===== config.mk =====
export PLATFORM = ihp-sg13g2
export DESIGN_NAME = signed_comb_flat
export DESIGN_NICKNAME = d
export VERILOG_FILES = /design/src/rtl/dsp_bb_pkg.sv /design/src/rtl/signed_comb_if.sv /design/src/rtl/sample_delay_line.sv /design/src/rtl/signed_comb.sv /design/src/flat_wrapper.sv
export SDC_FILE = /design/constraint.sdc
export NUM_CORES = 1
export LEC_CHECK = 0
export BUFFER_PORTS_ARGS = -buffer_cell sg13g2_buf_2
export CORE_ASPECT_RATIO = 1.25
export CORE_UTILIZATION = 30
export CTS_CLUSTER_DIAMETER = 60
export DETAILED_ROUTE_END_ITERATION = 6
export PLACE_DENSITY = 0.57
export SLEW_MARGIN = 10
export SYNTH_ARGS = -nofsm -noshare
export SYNTH_HDL_FRONTEND = slang
export SYNTH_SLANG_ARGS = --single-unit

===== constraint.sdc =====
create_clock -name i_clk -period 2.27 [get_ports i_clk]
set_input_delay 0 -clock i_clk [delete_from_list [all_inputs] [get_ports i_clk]]
set_output_delay 0 -clock i_clk [all_outputs]
set_load 0.005 [all_outputs]

===== src/rtl/dsp_bb_pkg.sv =====
// Shared helpers for the signed adder/comb building blocks: result-width rule
// and a constant-foldable ceil(log2) used to size pointers and counters.
package dsp_bb_pkg;

    // Full-precision width of a sum or difference of an A-bit and a B-bit operand.
    function automatic int out_width(input int a, input int b);
        return ((a > b) ? a : b) + 1;
    endfunction

    // ceil(log2(value)); returns 0 for value <= 1.
    function automatic int clog2(input int value);
        int r;
        r = 0;
        for (int i = 0; i < 31; i++) begin
            if ((1 << i) < value) r = i + 1;
        end
        return r;
    endfunction

endpackage


===== src/rtl/signed_comb_if.sv =====
// Sample-stream bundle of the signed comb stage. i_valid/o_valid are pure
// qualifiers: there is no ready, every valid beat is taken on the clock edge.
interface signed_comb_if #(
    parameter int IWIDTH = 16
);
    logic                     i_clear;
    logic                     i_valid;
    logic signed [IWIDTH-1:0] i_data;
    logic                     o_valid;
    logic signed [IWIDTH:0]   o_data;
    logic                     o_primed;

    modport master (
        output i_clear, i_valid, i_data,
        input  o_valid, o_data, o_primed
    );

    modport slave (
        input  i_clear, i_valid, i_data,
        output o_valid, o_data, o_primed
    );
endinterface


===== src/rtl/sample_delay_line.sv =====
// DELAY-deep circular sample buffer: dout is the sample written DELAY writes
// ago (zero until that many writes have occurred since reset/clear).
module sample_delay_line
    import dsp_bb_pkg::*;
#(
    parameter int IWIDTH = 16,
    parameter int DELAY  = 1
) (
    input  logic              clk,
    input  logic              rst_n,
    input  logic              clear,
    input  logic              we,
    input  logic [IWIDTH-1:0] din,
    output logic [IWIDTH-1:0] dout
);

    generate
        if (DELAY == 1) begin : g_single
            // A single entry: the pointer is implicitly constant 0.
            logic [IWIDTH-1:0] r;

            always_ff @(posedge clk or negedge rst_n) begin
                if (!rst_n) begin
                    r <= '0;
                end else if (clear) begin
                    r <= '0;
                end else if (we) begin
                    r <= din;
                end
            end

            assign dout = r;
        end else begin : g_ring
            localparam int PW = clog2(DELAY);

            logic [IWIDTH-1:0] mem [DELAY];
            logic [PW-1:0]     ptr;

            // The entry under the pointer is both the oldest sample and the
            // slot the incoming sample overwrites.
            always_ff @(posedge clk or negedge rst_n) begin
                if (!rst_n) begin
                    for (int i = 0; i < DELAY; i++) mem[i] <= '0;
                    ptr <= '0;
                end else if (clear) begin
                    for (int i = 0; i < DELAY; i++) mem[i] <= '0;
                    ptr <= '0;
                end else if (we) begin
                    mem[ptr] <= din;
                    ptr      <= (ptr == PW'(DELAY - 1)) ? '0 : ptr + PW'(1);
                end
            end

            assign dout = mem[ptr];
        end
    endgenerate

endmodule


===== src/rtl/signed_comb.sv =====
// Pipelined signed comb y[n] = x[n] - x[n-DELAY] with one bit of growth,
// one-cycle latency, and a priming flag once DELAY samples have been taken.
module signed_comb
    import dsp_bb_pkg::*;
#(
    parameter int IWIDTH = 16,
    parameter int DELAY  = 1
) (
    input logic          i_clk,
    input logic          i_rst_n,
    signed_comb_if.slave bus
);

    localparam int OW = out_width(IWIDTH, IWIDTH);
    localparam int CW = clog2(DELAY + 1);

    logic              accept;
    logic [IWIDTH-1:0] oldest;
    logic [OW-1:0]     diff;
    logic [CW-1:0]     cnt;
    logic              valid_q;
    logic [OW-1:0]     data_q;

    // A sample arriving together with clear is dropped.
    assign accept = bus.i_valid & ~bus.i_clear;

    sample_delay_line #(
        .IWIDTH (IWIDTH),
        .DELAY  (DELAY)
    ) u_delay_line (
        .clk   (i_clk),
        .rst_n (i_rst_n),
        .clear (bus.i_clear),
        .we    (accept),
        .din   (bus.i_data),
        .dout  (oldest)
    );

    assign diff = {bus.i_data[IWIDTH-1], bus.i_data} - {oldest[IWIDTH-1], oldest};

    always_ff @(posedge i_clk or negedge i_rst_n) begin
        if (!i_rst_n) begin
            valid_q <= 1'b0;
            data_q  <= '0;
            cnt     <= '0;
        end else begin
            valid_q <= accept;
            if (bus.i_clear) begin
                cnt <= '0;
            end else if (accept) begin
                data_q <= diff;
                if (cnt != CW'(DELAY)) cnt <= cnt + CW'(1);
            end
        end
    end

    assign bus.o_valid  = valid_q;
    assign bus.o_data   = data_q;
    assign bus.o_primed = (cnt == CW'(DELAY));

endmodule

===== src/flat_wrapper.sv =====
// flat-port wrapper written by rule: the top's interface ports become plain ports
module signed_comb_flat import dsp_bb_pkg::*;
#(
    parameter int IWIDTH = 16,
    parameter int DELAY  = 1
)
  (i_clk, i_rst_n, bus_i_clear, bus_i_valid, bus_i_data, bus_o_valid, bus_o_data, bus_o_primed);
  signed_comb_if #(.IWIDTH(IWIDTH)) bus_i ();
  input logic i_clk;
  input logic i_rst_n;
  input wire logic [$bits(bus_i.i_clear)-1:0] bus_i_clear;
  input wire logic [$bits(bus_i.i_valid)-1:0] bus_i_valid;
  input wire logic [$bits(bus_i.i_data)-1:0] bus_i_data;
  output wire logic [$bits(bus_i.o_valid)-1:0] bus_o_valid;
  output wire logic [$bits(bus_i.o_data)-1:0] bus_o_data;
  output wire logic [$bits(bus_i.o_primed)-1:0] bus_o_primed;
  assign bus_i.i_clear = bus_i_clear;
  assign bus_i.i_valid = bus_i_valid;
  assign bus_i.i_data = bus_i_data;
  assign bus_o_valid = bus_i.o_valid;
  assign bus_o_data = bus_i.o_data;
  assign bus_o_primed = bus_i.o_primed;
  signed_comb #(.IWIDTH(IWIDTH), .DELAY(DELAY)) u_core (.i_clk(i_clk), .i_rst_n(i_rst_n), .bus(bus_i));
endmodule

; ---- Word level (Yosys, flattened, before mapping)
; Index checks and enable logic that the tools add are counted.
[word_totals]
regBits = 35
input_bits = 20
elab_cells = 15
[op_classes]
add_sub_neg = 2
bitwise = 2
muxes = 5
reduce_logical = 2
[ops]
columns = op, n
row1 = 16-bit 2-to-1 mux, 2
row2 = 16-bit by 16-bit subtractor with 17-bit output, 1
row3 = 1-bit 2-to-1 mux, 3
row4 = 2-bit AND reduction, 1
row5 = 2-bit nonzero test, 1
row6 = "1-bit adder, second input constant", 1
row7 = 1-bit AND, 1
row8 = 1-bit NOT, 1

; ---- Depth between registers and ports, before layout
; Gate-level depths: netlist of the first run.
[depth]
word_depth = 4
ltp_mapped = 11
depth_no_buf = 11

; ---- Hierarchy
; From an unflattened synthesis of the first run, not the netlist that was laid out.
[unflattened]
hier_cells = 280
area_unflattened_um2 = 4138.6
[by_module_without_submodules]
columns = module, instances, area_per_inst_um2, seq_area_each_um2, cells_per_inst
row1 = signed_comb, 1, 2814.1, 930.8, 212
row2 = sample_delay_line, 1, 1324.5, 783.8, 68

; ---- Worst setup path after synthesis of the first run
; Ideal clock, no wire load.
[synth_timing]
kind = reg2reg
from = reg u_core.u_delay_line.g_single.r[2] (netlist: u_core.u_delay_line.dout[2])
to = reg u_core.data_q[16] (netlist: u_core.bus.o_data[16])
setup_ns = 0.138
n_path_buf = 0
path_slack_ns = 0.464
required_time_ns = 2.132
t_arrival_ns = 1.668
stages_incl_launch_ff = 12
cell_sequence = dfrbpq_1 > nand2b_1 > nand2_1 > a221oi_1 > nor4_2 > nor4_1 > nor4_2 > nand4_1 > nand4_1 > and4_1 > nand3_1 > a221oi_1
[synth_via]
elab_chain_cells = 1
[synth_lines]
columns = item, line_no
row1 = "start, declared", sample_delay_line.sv:20  ; logic [IWIDTH-1:0] r;
row2 = "start signal, assigned", sample_delay_line.sv:28  ; r <= din;
row3 = 16-bit by 16-bit subtractor with 17-bit output, signed_comb.sv:39  ; assign diff = {bus.i_data[IWIDTH-1], bus.i_data} - {oldest[IWIDTH-1], oldest};
row4 = "end signal, assigned", signed_comb.sv:51  ; data_q <= diff;
row5 = "end, declared", signed_comb.sv:22  ; logic [OW-1:0] data_q;
; No other way between the ends.
; A chain may end at the register's enable or synchronous reset.

; ---- Worst setup path after layout of the first run
[layout_timing]
from = in bus_i_data[0]
to = reg u_core.data_q[16] (netlist: u_core.bus.o_data[16])
[layout_via]
elab_chain_cells = 1
[layout_lines]
columns = item, line_no
row1 = "start, declared", flat_wrapper.sv:13  ; input wire logic [$bits(bus_i.i_data)-1:0] bus_i_data;
row2 = 16-bit by 16-bit subtractor with 17-bit output, signed_comb.sv:39
; No other way between the ends.

==> impl_metrics.yaml, run 1 <==
timing:
  slew_headroom_pct: 88.4
  min_period_ns: 2.05
  worst_pin_slew_ns: 0.292
  setup_tns_ns: 0
  drv_fanout: 0
  fin_crit_sh_pct: 90.4
  setup_viol: 0
  fin_worst_skew_ns: 0.00508
  fmax_ghz: 0.488
  rsz0062_at_grt: "false"
  final_hold_viol_count: 0
  slew_viol_final: 0
power:
  p_sw_uw: 298
  seq_power_share_pct: 63.3
  peakVddDrop_uv: 3820
  p_leak_nw: 511
  p_int_mw: 1.19
  netSwitchingFraction_pct: 20.1
  pwr_density_cell_mw_per_mm2: 311
  p_comb_share_pct: 15.8
  clock_power_share_pct: 20.9
clock_network:
  clock-sinks: 35
  cts_made_buffers: 9
  cts_tree: "done"
  root_buffer: "buf_4"
  cts_resized: 0
  cts_buffer_depth: 2
  clkTransAtPathRegs_ns: 0.04
  htree_levels: 3
  insertion_delay_ns: 0.23
route:
  drc_errors: 0
  drtIter0Drc: 116
  drt_wl_total_um: 7460
  via_count: 2009
  vias_per_cell: 5.72
  metal2_length_um: 4480
  drtAntennaViolNets: 0
  wl_metal4_um: 43
  drtPass1Iterations: 4
  wl_metal3_um: 2940
  routedWlPerCell_um: 21.2
synth:
  synthCells: 272
  synth_largest_type_area_fraction_pct: 43.9
  synthTopCellsByCount: "41 x nand2_1, 35 x dfrbpq_1, 25 x a21oi_1"
  avgSynthCellArea_um2: 14.4
  synthTopCellsByArea: "dfrbpq_1 44%, nand2_1 7.6%, a21oi_1 5.8%, xnor2_1 5.6%, nand2b_1 5.6%"
  synth.distinct_cells: 25
  synth_area_leader_cell: "dfrbpq_1"
  yosysMostFrequentCell: "nand2_1"
  synth_area_mm2: 0.00390
  ys_ff_latch: 35
  yosysWarnings: 1
  mappedNetlistNets: 292
  yosysSeqAreaShare_pct: 43.9
  ys.flop_type: "dfrbpq_1"
setup_path:
  startpoint: "bus_i_data[0]"
  path_class: "input port to register"
  reg2reg_depth: 12
  cp-end-kind: "register"
  worst_setup_path_start_kind: "input port"
  reg2reg_from: "u_core.u_delay_line.dout[2]"
  critPathArrivalTime_ns: 2.14
  crit_fanout: 5
  worstPathRequired_ns: 2.36
cells_and_area:
  num_antenna_cells: 0
  num-fill-cells: 852
  final_core_util_pct: 37.7
  layout.nets: 368
  final_layout_size_suffix_gt1_share_pct: 15.7
  area_growth_pct: 22.4
grt:
  antenna_found_initial: 0
  grt_pass1_wl_um: 12100
  grt_max_degree: 9
  grt-ovfl-total: 0
  grt_pass1_vias: 1965
  grt_usage_pct: 4.81
floorplan:
  die_h_um: 163
  coreArea_mm2: 0.0127
  pin_count: 39
  die_width_um: 137
  rows: 33
  die_area_mm2: 0.0223
  num_tap_cells: 0
  initial_utilization_pct: 30.8
hold_path:
  worstHoldPathType: "input port to register"
  hold_start: "bus_i_valid"
  holdPathStages: 3
run_status:
  status: "finished, final reports clean"
placement:
  port_buffers: 38
  gp_congestion: 0.472
  hpwl_um: 5790
job:
  maxCapViolations: 0
[layout by cell type (no fill, tap or decap)]
master         Yosys  routed
nand2_1           41      41
buf_2              0      40
dfrbpq_1          35      35
a21oi_1           25      25
nand2b_1          24      24
o21ai_1           24      24
nor2_1            19      19
dlygate4sd3_1      0      19
inv_1             13      18
buf_1             10      16
nor2b_1           15      15
xnor2_1           15      15
nand3_1            9       9
nand4_1            9       9
buf_4              0       9
nor3_1             7       7
xor2_1             6       6
nor4_1             5       5
a221oi_1           3       3
nor4_2             2       2
a21o_1             2       2
or2_1              2       2
nand2b_2           1       1
nand2_2            1       1
nor3_2             1       1
or2_2              1       1
and4_1             1       1
nand3b_1           1       1
[state kept, by name (all words and copies together), names as in the netlist]
name,flops
u_core.bus.o_data,17
u_core.bus.o_primed,1
u_core.bus.o_valid,1
u_core.u_delay_line.dout,16
[power groups by stage]
stage | Combinational [mW] | Sequential (mW) | Clock [mW]
floorplan | 0.122 | 0.947 | 0
global placement | 0.215 | 0.948 | 0
detailed placement | 0.218 | 0.950 | 0
CTS | 0.239 | 0.941 | 0.324
global route | 0.265 | 0.946 | 0.351
finish | 0.234 | 0.940 | 0.310
[stage by stage]
stage          cells  power, mW  hold WS [ns]  setup slack (ns)  cell area (um^2)
2_1_floorplan    272       1.07        0.0970             0.464              3900
3_3_place_gp     316       1.16         0.168             0.321              4290
3_5_place_dp     316       1.17         0.170             0.196              4290
4_1_cts          349       1.50       0.00533             0.136              4760
5_1_grt          351       1.56        0.0256            0.0572              4780
6_report         351       1.48        0.0139             0.219              4780
[path summary, 6_finish.rpt]
path | endpoint | slack [ns]
worst max-delay path | u_core.bus.o_data[16] | 0.22
worst min-delay path | u_core.u_delay_line.dout[0] | 0.01
worst max register to register | u_core.bus.o_data[16] | 0.27
worst min register to register | u_core.bus.o_data[9] | 0.28
max in group asynchronous | u_core.u_delay_line.dout[8] | 1.40
min in group asynchronous | u_core.bus.o_valid | 0.34
[repair_timing]
item | CTS | global route
endpoints found under the setup margin | 0 | 1
hold buffers | 19 | 0
hold endpoints to repair | 19 | 0
setup buffers | 0 | 2
[worst max-delay path, cell delays in order]
cell and delay, ns:
dlygate4sd3_1 0.36, buf_2 0.08, nand2b_2 0.13, nor2_1 0.11
a221oi_1 0.10, nor4_2 0.25, nor4_1 0.12, nor4_2 0.22
nand4_1 0.16, buf_2 0.12, nand4_1 0.06, and4_1 0.21
nand3_1 0.08, a221oi_1 0.13
[layout make-up]
class	count	area (um^2)	area share, %
clock buffer	9	131	2.73
timing repair buffer	75	789	16.5
inverter	13	70.8	1.48
multi-input combinational	214	2050	42.8
sequential	35	1710	35.9
clock inverter	5	27.2	0.569
[logic make-up after synthesis]
| group | synth area share, % |
|---|---|
| flops | 43.9 |
| buf+inv | 3.67 |
| simple gates | 31.5 |
| xor+xnor | 7.81 |
| compound gates | 13.2 |
[layer usage]
metal	part of all wire, %	up-vias	track usage [%]
Metal5	0	-	0
Metal4	0.58	0	0
Metal3	39	14	6.61
Metal2	60	893	13.6
Metal1	-	1102	-
No activity file was read; power rests on OpenSTA's default activity.
==> inputs of run 2 (changes only) <==
--- a/config.mk
+++ b/config.mk
@@ -7,10 +7,10 @@
 export LEC_CHECK = 0
 export BUFFER_PORTS_ARGS = -buffer_cell sg13g2_buf_2
 export CORE_ASPECT_RATIO = 1.25
-export CORE_UTILIZATION = 30
+export CORE_UTILIZATION = 49
 export CTS_CLUSTER_DIAMETER = 60
 export DETAILED_ROUTE_END_ITERATION = 6
-export PLACE_DENSITY = 0.57
+export PLACE_DENSITY = 0.81
 export SLEW_MARGIN = 10
 export SYNTH_ARGS = -nofsm -noshare
 export SYNTH_HDL_FRONTEND = slang
==> run 2 against run 1 <==
Combinational power barely moved. Die area fell by 31%. Flip-flop and latch count did not move. Via count rose by 2.3%. Highest routed layer unchanged. Wire length fell by 3.0%. Largest power group unchanged. Clock skew fell by 0.00054 ns. Clock power fell by 3%. Critical path depth did not move. Sequential power barely moved.
==> impl_metrics.yaml, run 2 (synthesis gave the netlist of run 1 again) <==
clock_network:
  htree_levels: 3
  root_buffer: "buf_4"
  clkTransAtPathRegs_ns: 0.04
  cts_buffer_depth: 2
  cts_made_buffers: 9
  clock-sinks: 35
  cts_tree: "done"
  cts_resized: 0
  insertion_delay_ns: 0.23
grt:
  grt_pass1_wl_um: 11500
  grt_max_degree: 9
  antenna_found_initial: 0
  busiest_layer: "Metal2"
  grt_pass1_vias: 1985
  groute.layer.metal2.usage_pct: 18.4
  grt_util_metal3_pct: 9.30
  grt-ovfl-total: 0
  grtUsagemetal4_pct: 0
  grt_usage_pct: 6.69
route:
  drtAntennaViolNets: 0
  drtPass1Iterations: 4
  vias_per_cell: 5.86
  drt_wl_total_um: 7230
  drc_errors: 0
  via_count: 2056
  routedWlPerCell_um: 20.6
  drtIter0Drc: 132
setup_path:
  reg2reg_from: "u_core.u_delay_line.dout[2]"
  r2r_setup_slack_ns: 0.21
  worstPathCellList: "dlygate4sd3_1, buf_2, nand2b_2, nor2_1, a221oi_1, nor4_2, nor4_1, nor4_2, nand4_1, buf_4, nand4_1, and4_1, nand3_1, a221oi_1"
  worst_setup_path_start_kind: "input port"
  startpoint: "bus_i_data[0]"
  crit_fanout: 5
  path_class: "input port to register"
  cpMaxStageDelayCell: "dlygate4sd3_1"
  reg2reg_depth: 12
  rr_endpoint: "u_core.bus.o_data[16]"
  critPathArrivalTime_ns: 2.19
  worstSetupEndpoint: "u_core.bus.o_data[16]"
  worstPathRequired_ns: 2.36
  cp-end-kind: "register"
  slowest_delay_ns: 0.36
timing:
  rsz0062_at_grt: "false"
  slew_viol_final: 0
  holdWs_ns: 0.00384
  slew_headroom_pct: 87.7
  min_period_ns: 2.10
  final_hold_viol_count: 0
  fmax_ghz: 0.477
  fin_worst_skew_ns: 0.00454
  setup_viol: 0
  drv_fanout: 0
  setup_tns_ns: 0
  worst_pin_slew_ns: 0.310
  fin_crit_sh_pct: 92.4
floorplan:
  pin_count: 39
  rows: 26
  initial_utilization_pct: 50.2
  coreArea_mm2: 0.00778
  die_width_um: 115
  die_area_mm2: 0.0155
  die_h_um: 135
  num_tap_cells: 0
cells_and_area:
  seq_area_mm2: 0.00171
  final_common_cell: "nand2_1"
  final_cell_mix: "41 x nand2_1, 39 x buf_2, 35 x dfrbpq_1"
  layout.nets: 368
  final_layout_size_suffix_gt1_share_pct: 15.7
  multi_input_area_mm2: 0.00205
  final_core_util_pct: 61.4
  largest_reg_flops: 17
  num_antenna_cells: 0
  area_growth_pct: 22.3
  fin_cells: 351
  num-fill-cells: 411
hold_path:
  worstHoldPathType: "input port to register"
placement:
  port_buffers: 38
  gp_congestion: 0.471
  dp_cells: 316
  hpwl_um: 5550
power:
  clock_power_share_pct: 20.3
  peakVddDrop_uv: 3380
  power_mw: 1.47
  p_leak_nw: 217
  seq_power_share_pct: 63.7
  p_int_mw: 1.19
  p_comb_share_pct: 15.9
  pwr_density_cell_mw_per_mm2: 309
  netSwitchingFraction_pct: 19.6
  p_sw_uw: 289
job:
  maxCapViolations: 0
run_status:
  status: "finished, final reports clean"
run 2: cell count changes in the layout (fill, tap and decap cells not counted):
cell,before,now
buf_1,16,17
buf_4,9,10
buf_2,40,39
dlygate4sd3_1,19,18
run 2: per-layer routing:
metal	share of wire, %	vias up	wire length, um
Metal1	-	1103	-
Metal2	59	907	4280
Metal3	37	46	2680
Metal4	3.7	0	270
Metal5	0	-	0
run 2: worst min path at each step:
stage                start                     endpoint  slack, ns  cells after the start
2_1_floorplan      i_rst_n         u_core.bus.o_data[0]        0.1                      0
3_3_place_gp   bus_i_clear  u_core.u_delay_line.dout[5]       0.14                      2
3_5_place_dp   bus_i_clear  u_core.u_delay_line.dout[4]       0.15                      2
4_1_cts        bus_i_valid          u_core.bus.o_primed     0.0002                      3
5_1_grt        bus_i_valid  u_core.u_delay_line.dout[0]      0.006                      3
6_report       bus_i_valid  u_core.u_delay_line.dout[0]      0.004                      3
run 2: area by class of cell:
type | instances | share of cell area, %
clock buffers | 9 | 2.74
clock inverters | 5 | 0.570
inverters | 13 | 1.48
multi-input cells | 214 | 42.9
flip-flops and latches | 35 | 35.9
repair buffers | 75 | 16.5
run 2: power by group through the flow:
stage               clock (mW)  combinational (mW)  sequential, mW
floorplan                    0               0.122           0.947
global placement             0               0.211           0.947
detailed placement           0               0.218           0.950
CTS                      0.308               0.237           0.941
global route             0.335               0.262           0.946
finish                   0.300               0.235           0.940
run 2: per-stage QoR:
stage / area [um^2] / setup WS (ns)
5_1_grt: 4780 / 0.0407
2_1_floorplan: 3900 / 0.464
3_3_place_gp: 4290 / 0.360
4_1_cts: 4740 / 0.119
6_report: 4780 / 0.171
3_5_place_dp: 4290 / 0.162
run 2: critical path: cells and delay by family:
family | cells | cell delay [ns]
AO/OA/AOI/OAI | 2 | 0.24
AND/OR/NAND/NOR | 9 | 1.37
buffers and inverters | 3 | 0.57
run 2: what timing repair did:
item,in CTS,in global routing
hold buffers,18,0
endpoints found under the setup margin,0,3
hold endpoints to repair,17,0
setup buffers,0,3
